`src/rtl/wb_stage.sv`:
```
// Write-back stage: MEM/WB pipeline latch, load-data extraction/extension,
// register-file write port and retired-instruction counter.
module wb_stage (
    input  logic        clk,
    input  logic        rst_n,
    input  logic        mem_valid,
    input  logic        mem_RegWrite,
    input  logic        mem_MemtoReg,
    input  logic        mem_Link,
    input  logic [2:0]  mem_LoadType,
    input  logic [4:0]  mem_WriteReg,
    input  logic [31:0] mem_ALUResult,
    input  logic [31:0] mem_ReadData,
    input  logic [31:0] mem_PC,
    input  logic        stall,
    input  logic        flush,
    output logic        RegWrite,
    output logic [4:0]  WriteReg,
    output logic [31:0] WriteData,
    output logic        wb_valid,
    output logic [31:0] retired
);

    localparam logic [2:0] LT_LB  = 3'b001;
    localparam logic [2:0] LT_LBU = 3'b010;
    localparam logic [2:0] LT_LH  = 3'b011;
    localparam logic [2:0] LT_LHU = 3'b100;

    typedef struct packed {
        logic        valid;
        logic        reg_write;
        logic        mem_to_reg;
        logic        link;
        logic [2:0]  load_type;
        logic [4:0]  write_reg;
        logic [31:0] alu_result;
        logic [31:0] read_data;
        logic [31:0] pc;
    } latch_t;

    latch_t      latch_q, latch_d;
    logic [31:0] retired_q, retired_d;

    // Big-endian lanes: offset 0 is the most significant byte of the word.
    function automatic logic [31:0] extend_load(input logic [2:0]  load_type,
                                                input logic [1:0]  off,
                                                input logic [31:0] word);
        logic [7:0]  byte_s;
        logic [15:0] half_s;
        logic [31:0] result_s;
        case (off)
            2'd0:    byte_s = word[31:24];
            2'd1:    byte_s = word[23:16];
            2'd2:    byte_s = word[15:8];
            default: byte_s = word[7:0];
        endcase
        half_s = off[1] ? word[15:0] : word[31:16];
        case (load_type)
            LT_LB:   result_s = {{24{byte_s[7]}}, byte_s};
            LT_LBU:  result_s = {24'd0, byte_s};
            LT_LH:   result_s = {{16{half_s[15]}}, half_s};
            LT_LHU:  result_s = {16'd0, half_s};
            default: result_s = word;
        endcase
        return result_s;
    endfunction

    // Next-state for the latch (flush beats stall) and the retire counter.
    always_comb begin
        latch_d   = latch_q;
        retired_d = retired_q;
        if (latch_q.valid && !stall) begin
            retired_d = retired_q + 32'd1;
        end else begin
            retired_d = retired_q;
        end
        if (flush) begin
            latch_d = '0;
        end else if (!stall) begin
            latch_d = '{valid:      mem_valid,
                        reg_write:  mem_RegWrite,
                        mem_to_reg: mem_MemtoReg,
                        link:       mem_Link,
                        load_type:  mem_LoadType,
                        write_reg:  mem_WriteReg,
                        alu_result: mem_ALUResult,
                        read_data:  mem_ReadData,
                        pc:         mem_PC};
        end else begin
            latch_d = latch_q;
        end
    end

    // State registers with asynchronous clear.
    always_ff @(posedge clk or negedge rst_n) begin
        if (!rst_n) begin
            latch_q   <= '0;
            retired_q <= 32'd0;
        end else begin
            latch_q   <= latch_d;
            retired_q <= retired_d;
        end
    end

    // Write-port outputs decoded from the latch alone.
    always_comb begin
        RegWrite  = latch_q.valid && latch_q.reg_write && (latch_q.write_reg != 5'd0);
        WriteReg  = latch_q.write_reg;
        wb_valid  = latch_q.valid;
        retired   = retired_q;
        WriteData = latch_q.alu_result;
        if (latch_q.link) begin
            WriteData = latch_q.pc + 32'd8;
        end else if (latch_q.mem_to_reg) begin
            WriteData = extend_load(latch_q.load_type, latch_q.alu_result[1:0], latch_q.read_data);
        end else begin
            WriteData = latch_q.alu_result;
        end
    end

endmodule

```
`config.mk`:
```
export PLATFORM = asap7
export DESIGN_NAME = wb_stage
export DESIGN_NICKNAME = d
export VERILOG_FILES = /design/src/rtl/wb_stage.sv
export SDC_FILE = /design/constraint.sdc
export NUM_CORES = 1
export LEC_CHECK = 0
export ABC_CLOCK_PERIOD_IN_PS = 711
export BUFFER_PORTS_ARGS = -buffer_cell BUFx2_ASAP7_75t_R
export CORE_MARGIN = 0.5
export CORE_UTILIZATION = 35
export CORNER = WC
export DETAILED_ROUTE_END_ITERATION = 10
export GPL_ROUTABILITY_DRIVEN = 0
export SLEW_MARGIN = 0
export SYNTH_ARGS = -nofsm -noshare
export SYNTH_HDL_FRONTEND = slang
export SYNTH_SLANG_ARGS = --single-unit
export TNS_END_PERCENT = 5
```
`constraint.sdc`:
```
# times in ps, capacitances in fF
create_clock -name clk -period 711 [get_ports clk]
set_input_delay 213.3 -clock clk [delete_from_list [all_inputs] [get_ports clk]]
set_output_delay 213.3 -clock clk [all_outputs]
set_load 1 [all_outputs]
```
==> key figures, run 1 <==
STA
  – Worst Tran Pin Value: 283.9 ps
  – Crit path time final: 875.6 ps
  – # setup viols final: 32
  – RSZ-0062 raised after global routing: yes
  – Final Skew: 7.758 ps
  – Final worst path period share: 1.231
  – Hold Fails Final Rpt: 0
  – Max frequency: 1142 MHz
  – Slew headroom: 0.1129
  – Hold WS: 96.21 ps
  – Setup WS post-layout: -164.6 ps
  – Final Max Slew Viols: 0

Synth
  – Primary FF master, synth: DFFASRHQNx1
  – Xor/xnor cell area share of the yosys netlist: 0.04617
  – Synthesis-stage register bit count: 140
  – Mean post-synth cell area: 0.1402 µm²
  – Top post-synthesis cells by area: DFFASRHQNx1, AOI21x1, NAND2x1, OR2x2, BUFx2
  – Gate Count Post-Synth: 901
  – Synth top area share: 0.4202
  – Async SR Flop Fraction: 1.000
  – Fraction of the mapped netlist area in compound gates: 0.2333
  – Seq/Total Area, Yosys: 0.4202
  – Main combinational cell family by area after synthesis: simple AND/OR/NAND/NOR gates
  – Adder-Cell Fraction of Synth Area: 0
  – Synth warn: 1
  – Distinct cells, synth: 30
  – Syn Std Cell Area: 126.3 µm²
  – Post-synth top area cell: DFFASRHQNx1
  – Simple-gate share of the synthesized area: 0.2343

Route
  – Routed M3 length: 1464 µm
  – Remaining antenna violation count after routing: 0
  – Post-route DRC: 0
  – TritonRoute pass-1 iters: 4
  – WL M4: 246 µm
  – Routed length per instance: 2.231 µm
  – Vias per std cell: 6.872
  – Drt first-iter violations: 234
  – M2 Wirelength: 1217 µm
  – Vias: 9,484
  – WL final: 3079 µm

Final layout
  – Nets: 1,339
  – Fillers: 1,900
  – Layout Utilization: 0.4332
  – Synth-to-Final Area Change: 22.87%
  – # diodes: 0
  – Share of layout cells above drive strength 1: 0.3710

Die
  – Core area: 358.2 µm²
  – I/O pin cnt: 183
  – Row Count: 70
  – Initial Utilization: 0.3526
  – Total die area: 399.8 µm²
  – Die Y-Extent: 20.00 µm
  – Die W: 20.00 µm

Status
  – Violated checks: negative setup slack
  – Status: finished, violations left

GRT
  – GRT Total Usage: 0.09385
  – Global route hottest layer: M2
  – First-pass GRT wire length: 4683 µm
  – Vias in the first global route: 8,740
  – GR M3 Demand/Resource: 0.1810
  – GRT overflow: 0
  – M2 usage: 0.2223
  – Largest net degree at the start of global routing: 83
  – GR Util M4: 0.02259

Power and ir drop
  – Switching part of the total: 0.3341
  – P_int: 295.0 µW
  – Worst VDD drop: 0.001560 V
  – Clock power share: 0.405
  – Pwr dens: 2869 mW/mm²
  – Leak pwr: 1500 nW
  – P_sw: 148.7 µW
  – Combinational Power Share: 0.249
  – Sequential power share: 0.346

Clocking
  – CTS buffer count: 17
  – Postcts setup bufs: 0
  – Worst skew pair latency: 126 ps
  – H-tree depth: 4
  – Maximum buffer depth of the clock tree: 2
  – CTS sink cnt: 140
  – Root Buffer Master: BUFx4
  – Hold_buf cts: 0
  – Reg clk slew, reported paths: 25 ps
  – CTS tree: built

Critical path
  – Worst Setup Start Kind: flip-flop
  – Crit Path Max Fanout: 3
  – Critical Path RT: 498 ps
  – Critical setup path kind: reg -> out
  – Critical Path AT: 662 ps
  – Critical Path End Type: output port

Placement
  – Pre-CTS setup slack: -34.21 ps
  – Dpl hpwl: 2338 µm
  – IO Port Bufs: 182

Hold path
  – Worst Hold Class: in -> async

Run
  – MaxCap Viol Count: 0
[through the flow]
stage	TNS (ps)	power (mW)	cells	instance area [µm²]
2_1_floorplan	-87.22	0.2313	1040	132.4
3_3_place_gp	-109.2	0.2672	1348	149.7
3_5_place_dp	-128.4	0.2674	1348	149.7
4_1_cts	-3411	0.4487	1380	155.2
5_1_grt	-4004	0.4622	1380	155.2
6_report	-3337	0.4452	1380	155.2
[cell usage in the layout (no fill, tap or decap), drive strengths merged]
cell type,count
NOR2,6
NAND2,153
OR3,24
OAI22,12
AO221,10
AND2,23
AO21,28
AND4,1
TIEHI,140
AO22,1
AOI211,3
XOR2,4
OA222,1
OA21,20
OR5,5
DFFASRHQN,140
BUF,266
INV,72
OAI21,29
OR4,25
OR2,92
XNOR2,32
OA22,2
AND3,2
OA211,6
AND5,1
AO32,18
AOI21,124
[final timing paths]
| kind | slack (ps) | from | to | depth (start not counted) |
|---|---|---|---|---|
| setup / recovery | -165 | latch_q[5] | WriteData[31] | 7 |
| hold / removal | 96 | rst_n | retired[19] | 1 |
| setup reg to reg | 160 | wb_valid | retired[23] | 7 |
| hold reg to reg | 103 | retired[31] | retired[31] | 2 |
| max in group asynchronous | 394 | rst_n | latch_q[85] | 2 |
| min in group clk | 103 | retired[31] | retired[31] | 2 |
[registers in the layout, summed over array words and instances (netlist names)]
name      cells
wb_valid      1
latch_q     102
WriteReg      5
retired      32
[power groups by stage]
| stage | Sequential (mW) | Clock, mW | Combinational, mW |
|---|---|---|---|
| global route | 0.155 | 0.190 | 0.117 |
| global placement | 0.157 | 0 | 0.110 |
| finish | 0.154 | 0.180 | 0.111 |
| detailed placement | 0.157 | 0 | 0.111 |
| floorplan | 0.155 | 0 | 0.0759 |
| CTS | 0.154 | 0.183 | 0.112 |
[Yosys cell counts, types with 2 or more instances]
| cell type | n |
|---|---|
| NAND2x1 | 153 |
| OAI22x1 | 12 |
| XNOR2x1 | 4 |
| OR2x2 | 92 |
| INVx1 | 61 |
| NOR2x1 | 6 |
| OA211x2 | 6 |
| OR3x1 | 24 |
| AO21x1 | 28 |
| AND2x2 | 23 |
| XNOR2x2 | 28 |
| OR5x1 | 5 |
| OAI21x1 | 29 |
| AO221x1 | 10 |
| DFFASRHQNx1 | 140 |
| OA22x2 | 2 |
| AND3x1 | 2 |
| AOI21x1 | 124 |
| BUFx2 | 76 |
| AO32x1 | 18 |
| OR4x1 | 25 |
| OA21x2 | 20 |
| XOR2x2 | 4 |
| AOI211x1 | 3 |
[worst max-delay path, cell delays in order (launching register included)]
cell,delay [ps]
DFFASRHQNx1,96
OR5x1,84
OR5x1,92
OR4x1,75
OR5x1,78
XOR2x2,56
AO21x1,27
BUFx3,28
[logic make-up (layout without fill, tap and decap cells)]
| kind of cell | after synthesis | count (layout) |
|---|---|---|
| flip-flops | 140 | 140 |
| XOR/XNOR | 36 | 36 |
| AND/OR/NAND/NOR | 332 | 332 |
| AO/OA/AOI/OAI | 254 | 254 |
| other | 1 | 140 |
| buffers and inverters | 138 | 338 |
[per-layer routing]
metal	share of wire	vias up
M7	0	-
M5	0.049	0
M2	0.40	5266
M3	0.48	576
M6	0	0
M4	0.080	128
M1	-	3514
[area by class of cell]
type,count,area (µm²),area share
Inverter,61,2.756,0.01776
Clock buffer,21,4.155,0.02678
Sequential cell,140,53.07,0.3420
Multi-Input combinational cell,622,65.09,0.4194
Tie cell,140,6.124,0.03946
Timing Repair Buffer,245,18.92,0.1219
Clock inverter,11,0.9914,0.006389
Tap cell,140,4.082,0.02631
[timing repair]
action                                  4_1_cts  5_1_grt
pin swaps                                    11        2
resized for setup                            14        0
endpoints found under the setup margin       32       32
Note: power is estimated with default switching activity, not from simulation.
==> run 2: changes to the inputs <==
- BUFFER_PORTS_ARGS: -buffer_cell BUFx2_ASAP7_75t_R -> default
- DONT_BUFFER_PORTS: default -> 1
- GPL_TIMING_DRIVEN: default -> 0
- SKIP_LAST_GASP: default -> 1
==> key figures, run 2 (synthesis gave the netlist of run 1 again) <==
Final layout
  – Commonest non-fill, non-tap cell in the layout: NAND2x1
  – Post-layout instance area: 142.2 µm² (-8.4%)
  – Most frequent cells in the layout: NAND2x1, DFFASRHQNx1, TIEHIx1
  – FF+latch area: 53.07 µm² (unchanged)
  – Synth-to-Final Area Change: 12.61%
  – # diodes: 0 (unchanged)
  – Number of flip-flops in the largest register: 102 (unchanged)
  – Area of the multi-input gates: 64.90 µm² (-0.29%)
  – Share of layout cells above drive strength 1: 0.2726 (-0.09832)
  – Largest Register: latch_q
  – Nets: 1,181 (-12%)
  – Fillers: 1,858 (-2.2%)
  – Layout Cells excl Fill: 1,222 (-11%)

Placement
  – Dpl hpwl: 2508 µm (+7.3%)
  – IO Port Bufs: 0 (-100%)
  – Pre-CTS setup slack: -97.41 ps (-63.19 ps)
  – Placed Area: 136.5 µm² (-8.8%)
  – Inst Count DP: 1,180 (-12%)

STA
  – Slew headroom: 0.2241 (+0.1112)
  – Hold WS: 52.53 ps (-43.68 ps)
  – Final Skew: 8.398 ps (+0.6406 ps)
  – Final worst path period share: 1.241 (+0.009245)
  – Max frequency: 1134 MHz (-0.75%)
  – Setup WS post-layout: -171.2 ps (-6.573 ps)
  – Crit path time final: 882.2 ps (+6.573 ps)
  – # setup viols final: 32 (unchanged)
  – RSZ-0062 raised after global routing: yes
  – Hold Fails Final Rpt: 0 (unchanged)
  – Final Max Slew Viols: 0 (unchanged)
  – Worst Tran Pin Value: 248.3 ps (-35.58 ps)

Die
  – Die W: 20.00 µm (unchanged)
  – Row Count: 70 (unchanged)
  – Core area: 358.2 µm² (unchanged)
  – I/O pin cnt: 183 (unchanged)
  – Die Y-Extent: 20.00 µm (unchanged)
  – Total die area: 399.8 µm² (unchanged)
  – Initial Utilization: 0.3526 (unchanged)

Route
  – TritonRoute pass-1 iters: 5 (+1)
  – Vias per std cell: 7.302 (+6.2%)
  – Routed length per instance: 2.705 µm (+21%)
  – WL final: 3306 µm (+7.4%)
  – Vias: 8,923 (-5.9%)
  – Drt first-iter violations: 185 (-21%)
  – Remaining antenna violation count after routing: 0 (unchanged)
  – Post-route DRC: 0 (unchanged)

Critical path
  – Crit Path Max Fanout: 5 (+2)
  – Critical Path End Type: output port
  – Critical Path AT: 669 ps (+7 ps)
  – Worst Setup Start Kind: flip-flop
  – R2r worst-path depth: 7 (unchanged)
  – Critical Path RT: 498 ps (about the same)
  – Critical setup path kind: reg -> out

Status
  – Status: finished, violations left
  – Violated checks: negative setup slack

Run
  – MaxCap Viol Count: 0 (unchanged)

Clocking
  – Worst skew pair latency: 127 ps (about the same)
  – CTS buffer count: 17 (unchanged)
  – H-tree depth: 4 (unchanged)
  – Reg clk slew, reported paths: 24 ps (about the same)
  – Hold_buf cts: 0 (unchanged)
  – Root Buffer Master: BUFx4
  – Maximum buffer depth of the clock tree: 2 (unchanged)
  – CTS tree: built
  – CTS sink cnt: 140 (unchanged)

Power and ir drop
  – Switching part of the total: 0.3378 (+0.003782)
  – Clock power share: 0.422 (+0.017)
  – Pwr dens: 2956 mW/mm² (+3.0%)
  – P_sw: 142.0 µW (-4.5%)
  – Combinational Power Share: 0.210 (-0.039)
  – Worst VDD drop: 0.001223 V (-22%)
  – P_int: 277.1 µW (-6.1%)
  – Sequential power share: 0.369 (+0.023)
  – Leak pwr: 1294 nW (-14%)

GRT
  – GRT Total Usage: 0.1006 (+0.006732)
  – Vias in the first global route: 8,215 (-6.0%)
  – GRT overflow: 0 (unchanged)
  – Largest net degree at the start of global routing: 141 (+70%)
  – First-pass GRT wire length: 4848 µm (+3.5%)

Hold path
  – Worst Hold Class: in -> async
## run 2: cell types whose count changed in the layout (fill, tap and decap cells not counted), sizes merged
cell	change
BUF	-158
## run 2: routing by layer
metal / share of wire / GRT usage / vias to the layer above / routed length, µm
M1: - / - / 3201 / -
M2: 0.39 / 0.2364 / 4942 / 1286
M3: 0.44 / 0.1785 / 631 / 1460
M4: 0.10 / 0.03793 / 147 / 330
M5: 0.069 / 0.04644 / 2 / 228
M6: 0 / 0 / 0 / 0
M7: 0 / 0 / - / 0
## run 2: area by class of cell
type | count | area share
multi-input cells | 622 | 0.4563
flip-flops and latches | 140 | 0.3731
tie cells | 140 | 0.04305
plain buffers | 77 | 0.03957
well taps | 140 | 0.02870
clock buffers | 21 | 0.02809
inverters | 61 | 0.01876
clock inverters | 11 | 0.007278
repair buffers | 10 | 0.005126
## run 2: worst max-delay path, cell delays in order, from the launching register on
cell	delay, ps
DFFASRHQNx1	100
OR5x1	97
OR5x1	98
BUFx2	48
OR4x1	81
OA21x2	49
OR3x1	50
OAI21x1	18
## run 2: timing repair
| action | CTS | global route |
|---|---|---|
| gates resized for setup | 0 | 0 |
| setup buffers | 9 | 1 |
| setup endpoints to repair | 32 | 32 |
| pin swaps | 2 | 2 |
## run 2: path summary, 6_finish.rpt
check	end	startpoint	slack, ps
worst min-delay path	retired[21]	rst_n	53
min in group clk	wb_valid	mem_valid	89
worst max-delay path	WriteData[25]	latch_q[7]	-171
max in group asynchronous	latch_q[7]	rst_n	562
worst min register to register	retired[31]	retired[30]	105
worst max register to register	retired[28]	wb_valid	95
## run 2: power by group through the flow
stage | clock (mW) | sequential, mW | combinational (mW)
after floorplan | 0 | 0.155 | 0.0759
after global placement | 0 | 0.158 | 0.0867
after detailed placement | 0 | 0.158 | 0.0871
after CTS | 0.180 | 0.155 | 0.0881
after global routing | 0.186 | 0.156 | 0.0929
final | 0.177 | 0.155 | 0.0881
## run 2: stage by stage
stage / power (mW) / utilization / setup TNS (ps)
after floorplan: 0.2313 / - / -87.22
after global placement: 0.2446 / 0.3810 / -430.7
after detailed placement: 0.2452 / 0.3810 / -440.9
after CTS: 0.4232 / 0.3968 / -3584
after global routing: 0.4350 / 0.3970 / -4189
final: 0.4204 / 0.3970 / -3583
==> run 3: changes to the inputs <==
- CORE_UTILIZATION: 35 -> 42
==> key figures, run 3 (synthesis gave the netlist of run 1 again) <==
Placement
  – Inst Count DP: 1,168 (-1.0%)
  – IO Port Bufs: 0 (unchanged)
  – Dpl hpwl: 2327 µm (-7.2%)

Die
  – Row Count: 64 (-8.6%)
  – Die Y-Extent: 18.34 µm (-8.3%)
  – Total die area: 336.4 µm² (-16%)
  – I/O pin cnt: 183 (unchanged)
  – Core area: 298.6 µm² (-17%)
  – Initial Utilization: 0.4230 (+0.07041)
  – Die W: 18.34 µm (-8.3%)

Critical path
  – Critical Path RT: 498 ps (about the same)
  – Critical Path AT: 669 ps (about the same)
  – Critical setup path kind: reg -> out
  – Critical Path End Type: output port
  – Worst Setup SP: latch_q[3]
  – Crit Path Max Fanout: 5 (unchanged)
  – Worst Setup Start Kind: flip-flop
  – Reg2reg start: wb_valid
  – R2r worst-path depth: 7 (unchanged)

Final layout
  – Synth-to-Final Area Change: 12.11%
  – Most frequent cells in the layout: NAND2x1, DFFASRHQNx1, TIEHIx1
  – Nets: 1,179 (-0.17%)
  – Commonest non-fill, non-tap cell in the layout: NAND2x1
  – # diodes: 0 (unchanged)
  – Share of layout cells above drive strength 1: 0.2713 (-0.001347)
  – Layout Utilization: 0.4742 (+0.07719)
  – Layout Cells excl Fill: 1,208 (-1.1%)
  – Number of flip-flops in the largest register: 102 (unchanged)
  – Largest Register: latch_q

Power and ir drop
  – Switching part of the total: 0.3362 (-0.001686)
  – Clock power share: 0.414 (-0.008)
  – P_sw: 139.2 µW (-2.0%)
  – Combinational Power Share: 0.211 (about the same)
  – Overall power: 414.0 µW (-1.5%)
  – P_int: 273.6 µW (-1.3%)
  – Worst VDD drop: 0.001209 V (-1.1%)
  – Leak pwr: 1289 nW (-0.41%)
  – Pwr dens: 2924 mW/mm² (-1.1%)
  – Sequential power share: 0.375 (+0.006)

Clocking
  – CTS buffer count: 17 (unchanged)
  – Hold_buf cts: 0 (unchanged)
  – CTS sink cnt: 140 (unchanged)
  – Post_cts resized: 0 (unchanged)
  – H-tree depth: 4 (unchanged)
  – Worst skew pair latency: 128 ps (about the same)
  – CTS tree: built
  – Maximum buffer depth of the clock tree: 2 (unchanged)
  – Root Buffer Master: BUFx4
  – Reg clk slew, reported paths: 23 ps (about the same)

Route
  – Post-route DRC: 0 (unchanged)
  – WL final: 3054 µm (-7.6%)
  – Drt first-iter violations: 194 (+4.9%)
  – Vias: 8,862 (-0.68%)
  – Routed length per instance: 2.528 µm (-6.6%)
  – Remaining antenna violation count after routing: 0 (unchanged)
  – Vias per std cell: 7.336 (+0.47%)
  – TritonRoute pass-1 iters: 4 (-1)

STA
  – Hold Fails Final Rpt: 0 (unchanged)
  – # setup viols final: 32 (unchanged)
  – Setup WS post-layout: -171.5 ps (-0.3410 ps)
  – Final Max Slew Viols: 53 (+53)
  – Max frequency: 1133 MHz (about the same)
  – Worst Tran Pin Value: 361.6 ps (+113.3 ps)
  – Final worst path period share: 1.241 (about the same)
  – Hold WS: 56.26 ps (+3.730 ps)
  – Crit path time final: 882.5 ps (+0.3410 ps)
  – RSZ-0062 raised after global routing: yes
  – TNS Setup: -3152 ps (+431.2 ps)
  – Slew headroom: -0.1300 (-0.3541)
  – Final Skew: 8.622 ps (+0.2240 ps)

Run
  – MaxCap Viol Count: 0 (unchanged)

GRT
  – GRT overflow: 0 (unchanged)
  – Largest net degree at the start of global routing: 141 (unchanged)
  – First-pass GRT wire length: 4534 µm (-6.5%)
  – Vias in the first global route: 8,034 (-2.2%)
  – GRT Total Usage: 0.1106 (+0.01003)

Status
  – Violated checks: max-slew violations, negative setup slack
  – Status: finished, violations left

Hold path
  – Worst Hold Class: in -> async
run 3: area by class of cell:
| type | count | area, µm² |
|---|---|---|
| buffer | 77 | 5.628 |
| tap | 128 | 3.732 |
| sequential | 140 | 53.07 |
| clock buffer | 20 | 3.820 |
| tie | 140 | 6.124 |
| inverter | 61 | 2.668 |
| timing repair buffer | 8 | 0.5832 |
| fill | 1662 | 157.0 |
| clock inverter | 12 | 1.079 |
| multi-input combinational | 622 | 64.90 |
run 3: final timing paths:
check                           endpoint  slack [ps]
hold / removal               latch_q[12]          56
min in group clk                wb_valid          87
hold reg to reg              retired[31]         104
setup / recovery           WriteData[31]        -171
setup reg to reg             retired[28]          93
max in group asynchronous    WriteReg[1]         527
run 3: worst max-delay path, stage by stage, from the launching register on:
cell and delay [ps]:
DFFASRHQNx1 99, OR5x1 94, OR5x1 105, OR4x1 78, OR5x1 74, XOR2x2 55
AO21x1 37
run 3: stage by stage:
stage / area (µm²) / setup WS [ps]
CTS: 141.5 / -169.9
floorplan: 132.4 / -28.24
detailed placement: 136.1 / -79.48
global route: 141.6 / -183.7
global placement: 136.1 / -81.11
finish: 141.6 / -171.5
run 3: power groups by stage:
| stage | sequential [mW] | clock [mW] | combinational (mW) |
|---|---|---|---|
| 4_1_cts | 0.155 | 0.175 | 0.0875 |
| 2_1_floorplan | 0.155 | 0 | 0.0759 |
| 6_report | 0.155 | 0.171 | 0.0873 |
| 5_1_grt | 0.156 | 0.180 | 0.0920 |
| 3_3_place_gp | 0.158 | 0 | 0.0861 |
| 3_5_place_dp | 0.158 | 0 | 0.0866 |
run 3: metal layers:
layer / routed length (µm) / track usage / part of all wire / vias up
M5: 136 / 0.03718 / 0.045 / 2
M1: - / - / - / 3197
M6: 0 / 0 / 0 / 2
M3: 1399 / 0.2048 / 0.46 / 575
M4: 266 / 0.02745 / 0.087 / 129
M7: 2 / 0 / 0.00065 / -
M2: 1250 / 0.2770 / 0.41 / 4957
run 3: repair_timing:
action,CTS,global route
setup endpoints to repair,32,32
setup buffers,7,1
pin swaps,3,4
gates cloned,0,0
